[config.mk]
export PLATFORM = ihp-sg13g2
export DESIGN_NAME = cache_ctrl
export DESIGN_NICKNAME = d
export VERILOG_FILES = /design/src/rtl/cache_ctrl.sv
export SDC_FILE = /design/constraint.sdc
export NUM_CORES = 1
export LEC_CHECK = 0
export BUFFER_PORTS_ARGS = -buffer_cell sg13g2_buf_4
export CORE_MARGIN = 18
export CORE_UTILIZATION = 28
export CTS_BUF_LIST = sg13g2_buf_8
export DETAILED_ROUTE_END_ITERATION = 10
export SLEW_MARGIN = 5
export SYNTH_ARGS = -nofsm -noshare
export SYNTH_HDL_FRONTEND = slang
export SYNTH_SLANG_ARGS = --single-unit
[constraint.sdc]
create_clock -name clk -period 10.3 [get_ports clk]
set_input_delay 1.545 -clock clk [delete_from_list [all_inputs] [get_ports clk]]
set_output_delay 1.545 -clock clk [all_outputs]
set_load 0.01 [all_outputs]
[src/rtl/cache_ctrl.sv]
// Direct-mapped, one-byte-per-line cache controller with write-through to main memory.
// Read hits complete combinationally in IDLE; misses and all writes go to main memory
// for MEM_WAIT cycles, followed by a one-cycle DONE.
// Optional feature: define CACHE_CTRL_STATS_EN to add saturating read hit/miss counters.
module cache_ctrl #(
    parameter int unsigned MEM_WAIT = 2,
    parameter int unsigned LINES    = 16
) (
    input  logic        clk,
    input  logic        rst,
    input  logic        cpu_rd,
    input  logic        cpu_wr,
    input  logic [7:0]  cpu_addr,
    input  logic [7:0]  cpu_wdata,
    output logic [7:0]  cpu_rdata,
    output logic        cpu_stall,
    output logic        MMRead,
    output logic        MMWrite,
    output logic [7:0]  ABUS,
    output logic [7:0]  CachetoMem,
    input  logic [7:0]  MemtoCache
`ifdef CACHE_CTRL_STATS_EN
    ,
    output logic [15:0] hit_cnt,
    output logic [15:0] miss_cnt
`endif
);
    localparam int unsigned IDX_W = $clog2(LINES);
    localparam int unsigned TAG_W = 8 - IDX_W;
    localparam logic [3:0]  LAST  = 4'(MEM_WAIT - 1);

    typedef enum logic [1:0] {IDLE, RD_MEM, WR_MEM, DONE} state_e;

    state_e           state_q, state_d;
    logic [3:0]       cnt_q, cnt_d;
    logic [LINES-1:0] valid_q;
    logic [TAG_W-1:0] tag_q  [LINES];
    logic [7:0]       data_q [LINES];

    logic [IDX_W-1:0] req_idx, acc_idx, rd_idx, line_idx;
    logic [TAG_W-1:0] req_tag;
    logic             req_hit;
    logic             line_we, line_fill;
    logic [7:0]       line_wdata;
    logic             mm_read_d, mm_write_d;
    logic [7:0]       abus_d, c2m_d;

    assign req_idx = cpu_addr[IDX_W-1:0];
    assign req_tag = cpu_addr[7:IDX_W];
    // ABUS holds the address of the access in flight, so it also indexes the line afterwards.
    assign acc_idx = ABUS[IDX_W-1:0];
    assign req_hit = valid_q[req_idx] && (tag_q[req_idx] == req_tag);

    // Next-state, memory-strobe next values, line write control and CPU-facing outputs.
    always_comb begin
        state_d    = state_q;
        cnt_d      = cnt_q;
        mm_read_d  = MMRead;
        mm_write_d = MMWrite;
        abus_d     = ABUS;
        c2m_d      = CachetoMem;
        cpu_stall  = 1'b0;
        rd_idx     = req_idx;
        line_we    = 1'b0;
        line_fill  = 1'b0;
        line_idx   = req_idx;
        line_wdata = cpu_wdata;
        unique case (state_q)
            IDLE: begin
                // Write takes priority over a simultaneous read.
                if (cpu_wr) begin
                    cpu_stall  = 1'b1;
                    state_d    = WR_MEM;
                    mm_write_d = 1'b1;
                    abus_d     = cpu_addr;
                    c2m_d      = cpu_wdata;
                    line_we    = req_hit;
                end else if (cpu_rd && !req_hit) begin
                    cpu_stall = 1'b1;
                    state_d   = RD_MEM;
                    mm_read_d = 1'b1;
                    abus_d    = cpu_addr;
                end
            end
            RD_MEM: begin
                cpu_stall = 1'b1;
                rd_idx    = acc_idx;
                if (cnt_q == LAST) begin
                    cnt_d      = 4'd0;
                    mm_read_d  = 1'b0;
                    state_d    = DONE;
                    line_we    = 1'b1;
                    line_fill  = 1'b1;
                    line_idx   = acc_idx;
                    line_wdata = MemtoCache;
                end else begin
                    cnt_d = cnt_q + 4'd1;
                end
            end
            WR_MEM: begin
                cpu_stall = 1'b1;
                rd_idx    = acc_idx;
                if (cnt_q == LAST) begin
                    cnt_d      = 4'd0;
                    mm_write_d = 1'b0;
                    state_d    = DONE;
                end else begin
                    cnt_d = cnt_q + 4'd1;
                end
            end
            DONE: begin
                rd_idx  = acc_idx;
                state_d = IDLE;
            end
            default: state_d = IDLE;
        endcase
        cpu_rdata = data_q[rd_idx];
        // CPU-facing outputs read as zero for as long as reset is held.
        if (rst) begin
            cpu_stall = 1'b0;
            cpu_rdata = 8'h00;
        end
    end

    // State, wait counter and registered main-memory interface.
    always_ff @(posedge clk or posedge rst) begin
        if (rst) begin
            state_q    <= IDLE;
            cnt_q      <= 4'd0;
            MMRead     <= 1'b0;
            MMWrite    <= 1'b0;
            ABUS       <= 8'h00;
            CachetoMem <= 8'h00;
        end else begin
            state_q    <= state_d;
            cnt_q      <= cnt_d;
            MMRead     <= mm_read_d;
            MMWrite    <= mm_write_d;
            ABUS       <= abus_d;
            CachetoMem <= c2m_d;
        end
    end

    // Line storage: fills set valid and tag; write hits update data only.
    always_ff @(posedge clk or posedge rst) begin
        if (rst) begin
            valid_q <= '0;
            for (int i = 0; i < int'(LINES); i++) begin
                tag_q[i]  <= '0;
                data_q[i] <= 8'h00;
            end
        end else if (line_we) begin
            data_q[line_idx] <= line_wdata;
            if (line_fill) begin
                valid_q[line_idx] <= 1'b1;
                tag_q[line_idx]   <= ABUS[7:IDX_W];
            end
        end
    end

`ifdef CACHE_CTRL_STATS_EN
    logic rd_accept;
    assign rd_accept = (state_q == IDLE) && cpu_rd && !cpu_wr;

    // Saturating counters of read requests accepted in IDLE.
    always_ff @(posedge clk or posedge rst) begin
        if (rst) begin
            hit_cnt  <= 16'h0000;
            miss_cnt <= 16'h0000;
        end else if (rd_accept) begin
            if (req_hit && hit_cnt != 16'hFFFF) begin
                hit_cnt <= hit_cnt + 16'h0001;
            end
            if (!req_hit && miss_cnt != 16'hFFFF) begin
                miss_cnt <= miss_cnt + 16'h0001;
            end
        end
    end
`endif

endmodule
== Word-level counts from Yosys, hierarchy flattened ==
Cells that the tools add are included.

* Order comparisons: 7
* Bitwise operators: 4
* Equal/unequal tests: 12
* Reduce and logical (&&, ||, !) cells: 17
* Add/sub/neg operators: 1
* Muxes and demuxes: 43

{| class="wikitable"
|+ Operators by type and width
! operator !! count
|-
| 128-bit bitwise mux || 1
|-
| 64-bit bitwise mux || 1
|-
| 8-bit two-way mux || 8
|-
| 8-bit binary-select mux with 4-bit select || 1
|-
| 8-bit demux with 4-bit select || 1
|-
| 4-bit two-way mux || 7
|-
| 4-bit binary-select mux with 4-bit select || 1
|-
| 4-bit demux with 4-bit select || 1
|-
| 16-bit OR || 1
|-
| 5-bit >= comparator, second input constant || 3
|-
| 4-bit NOT with 5-bit output || 3
|-
| 1-bit two-way mux || 12
|-
| 4-bit by 5-bit < comparator with 1-bit output, second input constant || 2
|-
| 2-bit != test, second input constant || 5
|-
| 1-bit one-hot mux with 2 select lines || 4
|-
| 2-bit AND reduction || 4
|-
| 2-bit two-way mux || 3
|-
| 2-bit one-hot mux with 3 select lines || 1
|-
| 2-bit nonzero test || 3
|-
| 5-bit by 1-bit < comparator with 1-bit output, second input constant || 1
|-
| 4-bit by 1-bit adder with 4-bit output, second input constant || 1
|-
| 1-bit binary-select mux with 4-bit select || 1
|-
| 1-bit demux with 4-bit select || 1
|-
| 2-bit == test, second input constant || 2
|-
| other kinds (13) || 16
|}

* Input bits: 28
* Flip-flop bits (word level): 232
* Word-level logic and storage cells: 123
* Output and inout bits: 27

== Logic depth before layout (Yosys ltp) ==
Gate-level depths: netlist of the first run.

* Word-level depth: 12
* Mapped depth: 11
* Gate-level depth less buffers: 6

== Worst setup path before layout of the first run ==
No wires, ideal clock.

* Kind: input to output
* Start point: input rst
* End point: output cpu_rdata[0]
* Arrival: 5389 ps
* Path buffers: 0
* Required time: 8755 ps
* Cell stages on the path: 2
* Setup slack: 3366 ps
* Cells stage by stage: inv_1 and2_1

* Word-level cells in the longest chain between the ends: 1

{| class="wikitable"
|+ RTL lines
! element !! RTL line !! text
|-
| start: declaration || 10 || <nowiki>input logic rst,</nowiki>
|-
| 8-bit two-way mux || 119 || <nowiki>if (rst) begin</nowiki>
|-
| end: declaration || 15 || <nowiki>output logic [7:0] cpu_rdata,</nowiki>
|}

No other way between the ends.

== Worst setup path in the final report of the first run ==
* Start point: input cpu_addr[2]
* End point: output cpu_stall

* Word-level cells in the longest chain between the ends: 12
* Elaborated cells on any way between the ends: 14
* Those cells by class: eq/ne: 1; mux: 9; bitwise: 1; reduce/logical: 3

{| class="wikitable"
|+ RTL lines
! element !! RTL line !! text
|-
| start: declaration || 13 || <nowiki>input logic [7:0] cpu_addr,</nowiki>
|-
| 4-bit NOT with 5-bit output (implied by the code) || 52 || <nowiki>assign req_hit = valid_q[req_idx] && (tag_q[req_idx] == req_tag);</nowiki>
|-
| 4-bit binary-select mux with 4-bit select || 52 ||
|-
| 4-bit two-way mux (implied by the code) (2 in series) || 52 ||
|-
| 4-bit == test || 52 ||
|-
| 1-bit logical AND (*) || 52 ||
|-
| 1-bit zero test (*) || 78 || <nowiki>end else if (cpu_rd && !req_hit) begin</nowiki>
|-
| 1-bit logical AND (*) || 78 ||
|-
| 1-bit two-way mux (*) || 78 ||
|-
| 1-bit two-way mux (*) || 71 || <nowiki>if (cpu_wr) begin</nowiki>
|-
| 1-bit one-hot mux with 2 select lines (*) || 68 || <nowiki>unique case (state_q)</nowiki>
|-
| 1-bit two-way mux (*) || 119 ||
|-
| end: declaration || 16 || <nowiki>output logic cpu_stall,</nowiki>
|}

Mark *: on every way between the ends. The rest lies on a longest branch, timed or not. The select of a mux whose other input is x is not followed.

==> impl_metrics.py, run 1 <==
metrics = {
    "status": {
        "status": "finished, final reports clean",
    },
    "cts": {
        "numCtsBuffers": 39,
        "clk_latency_ns": 0.28,
        "clkTransAtPathRegs_ns": 0.03,
        "htreeDepth": 3,
        "ctsResizeCount": 0,
        "clock_sinks": 232,
        "postCtsSetupBuffers": 0,
        "clockBufferDepth": 3,
        "cts_tree": "built",
        "clockRootBuffer": "buf_8",
        "cts_hold_buf": 0,
    },
    "timing": {
        "max_slew_margin": 0.5787,
        "final-max-slew-violation-count": 0,
        "drv_fanout": 0,
        "hold_viol": 0,
        "worst_slack_ns": 5.032,
        "setup_violations": 0,
        "holdWs_ns": 0.2802,
        "fin_crit_sh": 0.5115,
        "clock.fmax_mhz": 189.8,
        "worstMarginPinSlew_ns": 1.056,
        "period_needed_ns": 5.268,
        "rsz0062_at_grt": "false",
        "tns_ns": 0,
        "fin_worst_skew_ns": 0.01154,
    },
    "critical_path": {
        "critPathArrivalTime_ns": 3.72,
        "worstSetupPathType": "primary input to output pin",
        "critPathTopFamily": "buffers and inverters",
        "startpoint_type": "primary input",
        "worst-path-buf-inv": 5,
        "worstPathCellList": "buf_4, buf_1, buf_1, buf_1, mux4_1, mux4_1, xnor2_1, nand2_1, o21ai_1, a221oi_1, buf_4",
        "critPathCaptureType": "output pin",
        "required_ns": 8.76,
        "slowest_stage": "buf_1",
        "cp_common_cell": "buf_1",
        "cp_slowest_stage_delay_ns": 0.25,
        "critPathMaxFanout": 8,
    },
    "route": {
        "avgViaCountPerCell": 7.555,
        "postRouteAntennaNets": 0,
        "dr.pass1.iters": 5,
        "drt-total-wl_um": 40890,
        "wl_per_cell_um": 42.86,
        "drc": 0,
        "drt_iter0_markers": 489,
        "routed-via-count": 7207,
    },
    "finish": {
        "final_common_cell": "dfrbpq_1",
        "nFillCells": 4740,
        "finalInstanceArea_mm2": 0.02244,
        "regArea_mm2": 0.01137,
        "nets": 979,
        "drive_gt1_frac": 0.1090,
        "syn_to_final_growth_pct": 6.658,
        "final_cell_mix": "232 x dfrbpq_1, 203 x mux2_1, 97 x buf_1",
        "antenna_cells": 0,
        "multi_input_area_mm2": 0.008517,
    },
    "placement": {
        "port_buffers": 54,
        "gp_congestion": 0.4869,
        "dp_hpwl_um": 29460,
        "place_area_mm2": 0.02144,
        "dp_worst_setup_slack_ns": 5.054,
    },
    "synthesis": {
        "ys_seq_area_frac": 0.5402,
        "yosys.area.top_type": "dfrbpq_1",
        "ys_ff_latch": 232,
        "yosys.area_share.xor_xnor": 0.006210,
        "syn-instance-count": 849,
        "synth_area_leaders": "dfrbpq_1 54%, mux2_1 18%, mux4_1 12%",
        "muxShareOfSynthArea": 0.2910,
        "synth-compound-area-share": 0.02872,
        "yosysWarnings": 1,
        "synth_area_mm2": 0.02104,
        "yosysTopAreaCellShare": 0.5402,
        "syn_area_per_cell_um2": 24.78,
        "yosysUniqueCellTypes": 33,
        "yosys.area_share.simple": 0.07891,
        "synth_comb_area_leader": "multiplexers",
        "synth.net_count": 877,
    },
    "power": {
        "p_sw_frac": 0.2327,
        "p_leak_nw": 3390,
        "peakVddDrop_v": 0.003585,
        "power_frac_comb": 0.294,
        "powerDensity_mw_per_mm2": 146.8,
        "p_switching_uw": 766.7,
        "internal_power_mw": 2.524,
        "clockPowerShare": 0.162,
        "power_frac_seq": 0.544,
    },
    "grt": {
        "grt_pass1_wl_um": 61080,
        "grt_max_degree": 9,
        "antenna_found_initial": 0,
        "first_global_vias": 7751,
        "grt_usage": 0.05471,
        "grt_overflow": 0,
    },
    "die": {
        "std_cell_rows": 72,
        "ios": 55,
        "die_width_um": 310.1,
        "die_y_um": 310.1,
        "core_area_mm2": 0.07446,
        "nWellTaps": 0,
        "initial_core_util": 0.2825,
        "die-area_mm2": 0.09617,
    },
    "flow_run": {
        "max-cap-violations": 0,
    },
    "hold_path": {
        "hold_class": "flip-flop to flip-flop",
    },
}
## synth_stat cells
master	count
inv_1	12
and3_1	10
mux2_1	203
nor2b_1	8
inv_2	1
buf_4	9
dfrbpq_1	232
nor3_2	3
nand2b_1	15
a22oi_1	1
a21oi_1	6
o21ai_1	50
buf_1	48
nand2_2	2
mux4_1	64
buf_8	11
nand2_1	39
a21o_1	1
a221oi_1	5
or4_1	6
and4_1	1
buf_2	18
nand4_1	18
xor2_1	4
nand3_1	24
nor3_1	7
buf_16	4
or3_1	2
nor4_2	2
and2_1	16
or2_1	10
xnor2_1	5
nor2_1	12
## area by class of cell
type                            count  share of cell area
Sequential cell                   232              0.5065
Multi-Input combinational cell    514              0.3796
Timing Repair Buffer              151             0.06631
Clock buffer                       41             0.04310
Inverter                           13            0.003234
Clock inverter                      3            0.001294
## power by group through the flow
stage	Combinational [mW]	Clock, mW	Sequential (mW)
floorplan	0.739	0	1.77
global placement	0.961	0	1.80
detailed placement	0.972	0	1.80
CTS	0.976	0.536	1.79
global route	1.04	0.570	1.82
finish	0.968	0.534	1.79
## worst reg2reg max path, stage by stage, from the launching register on
cell	delay, ns
dfrbpq_1	0.23
nor2_1	0.31
buf_1	0.25
nand2_1	0.17
nor3_1	0.29
nand4_1	0.18
o21ai_1	0.83
mux2_1	0.32
## cells by family after synthesis
logic type | after synthesis
multiplexers | 267
flip-flops | 232
AND/OR/NAND/NOR | 175
buffers and inverters | 103
AO/OA/AOI/OAI | 63
XOR/XNOR | 9
## sequential cells by signal, indices dropped and copies added (netlist names)
register	flops
valid_q	16
CachetoMem	8
state_q	2
data_q	128
ABUS	8
cnt_q	4
tag_q	64
MMWrite	1
MMRead	1
## final timing paths
kind / depth (start not counted) / from / slack, ns / to
max: 11 / cpu_addr[2] / 5.03 / cpu_stall
min: 1 / cnt_q[3] / 0.28 / cnt_q[3]
max reg2reg: 7 / state_q[1] / 7.60 / data_q[34]
min reg2reg: 1 / cnt_q[3] / 0.28 / cnt_q[3]
max in group asynchronous: 9 / rst / 7.05 / data_q[71]
min in group asynchronous: 3 / rst / 1.77 / data_q[26]
## per-layer routing
layer / up-vias / GRT usage / wire length (µm)
Metal4: 2 / 0.0001760 / 982
Metal3: 152 / 0.09438 / 19500
Metal1: 3552 / - / -
Metal2: 3501 / 0.1274 / 20400
Metal5: - / 0 / 5
## through the flow
stage	power, mW	std cells	util
after CTS	3.305	954	0.3013
after global routing	3.427	954	0.3013
final	3.294	954	0.3013
after detailed placement	2.777	910	0.2880
after floorplan	2.512	849	-
after global placement	2.762	910	0.2880
(Power assumes the default switching activity.)
==> run 2: changes to the inputs <==
--- a/config.mk
+++ b/config.mk
@@ -5,6 +5,7 @@
 export SDC_FILE = /design/constraint.sdc
 export NUM_CORES = 1
 export LEC_CHECK = 0
+export ABC_AREA = 1
 export BUFFER_PORTS_ARGS = -buffer_cell sg13g2_buf_4
 export CORE_MARGIN = 18
 export CORE_UTILIZATION = 28
==> constraint.sdc (replaced) <==
create_clock -name clk -period 4.6 [get_ports clk]
set_input_delay 0.69 -clock clk [delete_from_list [all_inputs] [get_ports clk]]
set_output_delay 0.69 -clock clk [all_outputs]
set_load 0.01 [all_outputs]
==> impl_metrics.py, run 2 <==
metrics = {
    "power": {
        "power_frac_seq": 0.544,
        "powerDensity_mw_per_mm2": 289.4,
        "p_sw_frac": 0.2868,
        "power_frac_comb": 0.286,
        "p_switching_mw": 1.997,
        "peakVddDrop_v": 0.008793,
        "internal_power_mw": 4.963,
        "p_leak_nw": 3544,
        "clockPowerShare": 0.170,
        "power_mw": 6.964,
    },
    "timing": {
        "final-max-slew-violation-count": 0,
        "drv_fanout": 0,
        "fin_crit_sh": 0.6761,
        "max_slew_margin": 0.7478,
        "fin_worst_skew_ns": 0.01796,
        "worstMarginPinSlew_ns": 0.6323,
        "clock.fmax_mhz": 321.5,
        "hold_viol": 0,
        "worst_slack_ns": 1.490,
        "tns_ns": 0,
        "period_needed_ns": 3.110,
        "rsz0062_at_grt": "false",
        "setup_violations": 0,
    },
    "placement": {
        "dp_worst_setup_slack_ns": 1.555,
        "place_inst": 1631,
        "port_buffers": 54,
        "dp_hpwl_um": 38060,
        "gp_congestion": 0.5281,
    },
    "hold_path": {
        "min_to": "data_q[53]",
        "holdCritStartpoint": "data_q[53]",
        "hold_class": "flip-flop to flip-flop",
        "min_path_cells": 2,
    },
    "die": {
        "nWellTaps": 0,
        "ios": 55,
        "die-area_mm2": 0.1025,
        "core_area_mm2": 0.07935,
        "std_cell_rows": 74,
        "die_width_um": 320.1,
        "die_y_um": 320.1,
        "initial_core_util": 0.2849,
    },
    "finish": {
        "final_cell_mix": "448 x nand2_1, 279 x nand3_1, 232 x dfrbpq_1",
        "multi_input_area_mm2": 0.009157,
        "drive_gt1_frac": 0.09629,
        "largest_register_ff_count": 128,
        "nFillCells": 5332,
        "antenna_cells": 0,
        "syn_to_final_growth_pct": 6.462,
        "nets": 1699,
        "top_register": "data_q",
        "final_common_cell": "nand2_1",
        "stdcell_count": 1672,
        "final_util": 0.3033,
        "top_regs": "data_q (128), tag_q (64), valid_q (16)",
        "regArea_mm2": 0.01137,
    },
    "critical_path": {
        "critPathCaptureType": "output pin",
        "reg2reg_slack_ns": 2.32,
        "rr_endpoint": "data_q[43]",
        "worstSetupPathType": "flip-flop to output pin",
        "worst-path-buf-inv": 7,
        "cp_slowest_stage_delay_ns": 0.21,
        "worstPathCellList": "nor2_1, buf_1, inv_1, nand2_1, nand2_1, inv_1, buf_1, buf_1, buf_1, nand2b_1, nand3_1, nand3_1, nand3_1, a21oi_1, buf_4",
        "critPathMaxFanout": 8,
        "cp_common_cell": "buf_1",
        "critPathArrivalTime_ns": 2.42,
        "crit_path_start": "state_q[1]",
        "ff2ff_path_depth": 14,
        "rr_startpoint": "cnt_q[0]",
        "critPathTopFamily": "buffers and inverters",
        "slowest_stage": "buf_1",
        "required_ns": 3.91,
        "startpoint_type": "flip-flop",
    },
    "cts": {
        "clk_latency_ns": 0.28,
        "htreeDepth": 3,
        "cts_hold_buf": 0,
        "cts_tree": "built",
        "clockRootBuffer": "buf_8",
        "clockBufferDepth": 3,
        "ctsResizeCount": 0,
        "postCtsSetupBuffers": 0,
        "clkTransAtPathRegs_ns": 0.03,
        "numCtsBuffers": 38,
        "clock_sinks": 232,
    },
    "synthesis": {
        "yosys.area.top_type": "dfrbpq_1",
        "synth_area_leaders": "dfrbpq_1 50%, nand2_1 14%, nand3_1 11%",
        "yosysWarnings": 1,
        "ys_ff_latch": 232,
        "ys_seq_area_frac": 0.5028,
        "syn_area_per_cell_um2": 15.04,
        "syn-instance-count": 1503,
        "synth_area_mm2": 0.02260,
        "ys_top_cells_by_count": "448 x nand2_1, 279 x nand3_1, 232 x dfrbpq_1",
        "yosysTopAreaCellShare": 0.5028,
        "synth_most_common_cell": "nand2_1",
        "synth.net_count": 1531,
        "yosysUniqueCellTypes": 25,
        "ys.flop_type": "dfrbpq_1",
    },
    "route": {
        "avgViaCountPerCell": 6.392,
        "drt-total-wl_um": 48480,
        "wl_metal2_um": 23040,
        "postRouteAntennaNets": 0,
        "drc": 0,
        "routed-via-count": 10690,
        "drt_iter0_markers": 614,
        "dr_wl_metal4_um": 1502,
        "wl_per_cell_um": 29.00,
        "dr.pass1.iters": 5,
        "routed-wl-metal3_um": 23920,
    },
    "grt": {
        "antenna_found_initial": 0,
        "first_global_vias": 10960,
        "grt_pass1_wl_um": 75230,
        "grt_overflow": 0,
        "grt_usage": 0.06167,
        "grt_max_degree": 9,
    },
    "status": {
        "status": "finished, final reports clean",
    },
    "flow_run": {
        "max-cap-violations": 0,
    },
}
run 2: through the flow:
stage / hold WS [ns] / cell area [µm²]
6_report: 0.2867 / 24060
3_3_place_gp: 0.2753 / 23100
2_1_floorplan: 0.2634 / 22610
4_1_cts: 0.2878 / 24060
3_5_place_dp: 0.2774 / 23100
5_1_grt: 0.2982 / 24060
run 2: worst min-delay path, delay by kind of cell, from the launching register on:
kind             cells  cell delay [ns]
and+or+nand+nor      2             0.08
DFF                  1             0.18
run 2: layout make-up:
type	instances	area share
clock buffers	41	0.04019
repair buffers	234	0.08686
flip-flops and latches	232	0.4723
inverters	83	0.02013
multi-input cells	1082	0.3805
run 2: logic make-up (layout without fill, tap and decap cells):
logic type,count (synthesis),count (layout),share of synthesized area
AOI/OAI and AO/OA,169,169,0.06863
xor gates and xnor gates,4,4,0.002569
buffers and inverters,189,358,0.09207
DFF,232,232,0.5028
and+or+nand+nor,909,909,0.3339
run 2: power groups by stage:
| stage | Sequential, mW | Clock [mW] | Combinational [mW] |
|---|---|---|---|
| after global placement | 3.81 | 0 | 1.92 |
| final | 3.79 | 1.18 | 1.99 |
| after global routing | 3.84 | 1.26 | 2.21 |
| after detailed placement | 3.81 | 0 | 1.97 |
| after CTS | 3.79 | 1.19 | 1.97 |
| after floorplan | 3.74 | 0 | 1.36 |
run 2: metal layers:
layer / up-vias / share of wire / global-route usage
Metal1: 5388 / - / -
Metal2: 5037 / 0.48 / 0.1387
Metal3: 259 / 0.49 / 0.1098
Metal4: 4 / 0.031 / 0.0006240
Metal5: - / 0.00025 / 0
run 2: worst max-delay path by stage:
stage | endpoint | slack [ns] | cells after the start
6_report | cpu_rdata[2] | 1.49 | 15
5_1_grt | cpu_rdata[7] | 1.23 | 15
4_1_cts | cpu_rdata[0] | 1.50 | 15
3_5_place_dp | data_q[39] | 1.56 | 20
3_3_place_gp | data_q[124] | 1.60 | 19
2_1_floorplan | ABUS[0] | 1.54 | 2
==> run 3: changes to the inputs <==
==> constraint.sdc (replaced) <==
create_clock -name clk -period 2.6 [get_ports clk]
set_input_delay 0.39 -clock clk [delete_from_list [all_inputs] [get_ports clk]]
set_output_delay 0.39 -clock clk [all_outputs]
set_load 0.01 [all_outputs]
==> impl_metrics.py, run 3 (synthesis results as in run 2) <==
metrics = {
    "route": {
        "postRouteAntennaNets": 0,
        "drt_iter0_markers": 528,
        "wl_per_cell_um": 28.64,
        "dr.pass1.iters": 5,
        "drt-total-wl_um": 48880,
        "drc": 0,
        "wl_metal2_um": 24570,
        "dr_wl_metal4_um": 1423,
        "routed-wl-metal3_um": 22890,
        "avgViaCountPerCell": 6.250,
        "routed-via-count": 10670,
    },
    "die": {
        "ios": 55,
        "die-area_mm2": 0.1025,
        "core_area_mm2": 0.07935,
        "nWellTaps": 0,
        "die_width_um": 320.1,
        "die_y_um": 320.1,
        "initial_core_util": 0.2849,
        "std_cell_rows": 74,
    },
    "finish": {
        "final_cell_mix": "448 x nand2_1, 279 x nand3_1, 232 x dfrbpq_1",
        "final_util": 0.3084,
        "nets": 1734,
        "stdcell_count": 1707,
        "nFillCells": 5342,
        "finalInstanceArea_mm2": 0.02447,
        "largest_register_ff_count": 128,
        "syn_to_final_growth_pct": 8.252,
        "drive_gt1_frac": 0.1119,
        "top_regs": "data_q (128), tag_q (64), valid_q (16)",
        "final_common_cell": "nand2_1",
        "top_register": "data_q",
        "antenna_cells": 0,
    },
    "timing": {
        "final-max-slew-violation-count": 0,
        "fin_crit_sh": 0.9127,
        "setup_violations": 0,
        "tns_ns": 0,
        "worstMarginPinSlew_ns": 0.6751,
        "rsz0062_at_grt": "false",
        "drv_fanout": 0,
        "period_needed_ns": 2.373,
        "max_slew_margin": 0.7308,
        "fin_worst_skew_ns": 0.009647,
        "clock.fmax_mhz": 421.4,
        "hold_viol": 0,
    },
    "critical_path": {
        "critPathArrivalTime_ns": 1.98,
        "critPathMaxFanout": 8,
        "worstPathCellList": "nor2_2, buf_2, nand2_1, nand2_1, buf_1, buf_1, buf_1, nand3_1, nand3_1, nand3_1, a21oi_1, buf_4",
        "cp_slowest_stage_delay_ns": 0.21,
        "required_ns": 2.21,
        "critPathCaptureType": "output pin",
        "startpoint_type": "flip-flop",
        "slowest_stage": "dfrbpq_1",
        "worstSetupPathType": "flip-flop to output pin",
        "worst-path-buf-inv": 5,
        "critPathTopFamily": "buffers and inverters",
    },
    "placement": {
        "gp_congestion": 0.5341,
        "dp_hpwl_um": 38040,
        "place_inst": 1665,
        "place_area_mm2": 0.02348,
        "port_buffers": 54,
    },
    "cts": {
        "cts_hold_buf": 0,
        "clockBufferDepth": 3,
        "cts_tree": "built",
        "clk_latency_ns": 0.28,
        "numCtsBuffers": 38,
        "htreeDepth": 3,
        "clockRootBuffer": "buf_8",
        "clock_sinks": 232,
        "clkTransAtPathRegs_ns": 0.03,
    },
    "grt": {
        "grt_usage": 0.06171,
        "first_global_vias": 11000,
        "antenna_found_initial": 0,
        "grt_pass1_wl_um": 75330,
        "grt_max_degree": 9,
        "grt_overflow": 0,
    },
    "status": {
        "status": "finished, final reports clean",
    },
    "power": {
        "peakVddDrop_v": 0.01139,
        "powerDensity_mw_per_mm2": 511.1,
        "p_leak_nw": 3516,
    },
    "flow_run": {
        "max-cap-violations": 0,
    },
    "hold_path": {
        "hold_class": "primary input to flip-flop",
    },
}
==> run 3: changes by cell type in the layout (fill, tap and decap cells not counted), sizes merged <==
cell  previous run  this run
buf            275       310
==> run 3: layer usage <==
layer	part of all wire	vias to the layer above	global-route usage
Metal1	-	5466	-
Metal2	0.50	4969	0.1450
Metal3	0.47	233	0.1043
Metal4	0.029	0	0.001373
Metal5	0	-	0
==> run 3: tightest hold or removal path, stage by stage <==
cell and delay (ns):
buf_4 0.06, nand2_1 0.03, nand2_1 0.04
==> run 3: power by group <==
part	switching, mW	internal [mW]
clock	0.914	1.16
combinational	2.28	1.48
sequential	0.388	6.28
total	3.58	8.92
==> run 3: cell type report <==
class	count	area, µm²	share of cell area
Sequential cell	232	11370	0.4645
Clock buffer	41	967.1	0.03952
Timing Repair Buffer	269	2478	0.1013
Inverter	83	491.7	0.02009
Multi-Input combinational cell	1082	9166	0.3746
==> run 3: repair_timing <==
action	CTS	global route
setup buffers	0	1
pin swaps	0	3
endpoints found under the setup margin	1	6
endpoints found under the hold margin	0	0
resized for setup	1	3
==> run 3: per-stage QoR <==
stage          setup slack (ns)  hold WS, ns  power, mW
2_1_floorplan            0.7857       0.2634      9.007
3_3_place_gp             0.1916       0.2742      10.39
3_5_place_dp             0.1611       0.2762      10.45
4_1_cts                 0.04428       0.2616      12.51
5_1_grt                 0.03953       0.2717      13.15
6_report                 0.2270       0.2753      12.51
==> run 3: final timing paths <==
check | start | to | slack [ns] | cells past startpoint
setup / recovery | state_q[0] | cpu_rdata[0] | 0.23 | 12
hold / removal | cpu_addr[7] | ABUS[7] | 0.28 | 3
setup reg to reg | cnt_q[0] | data_q[18] | 0.53 | 13
hold reg to reg | data_q[36] | data_q[36] | 0.29 | 2
max in group asynchronous | rst | data_q[37] | 1.43 | 6
min in group asynchronous | rst | data_q[91] | 0.47 | 3
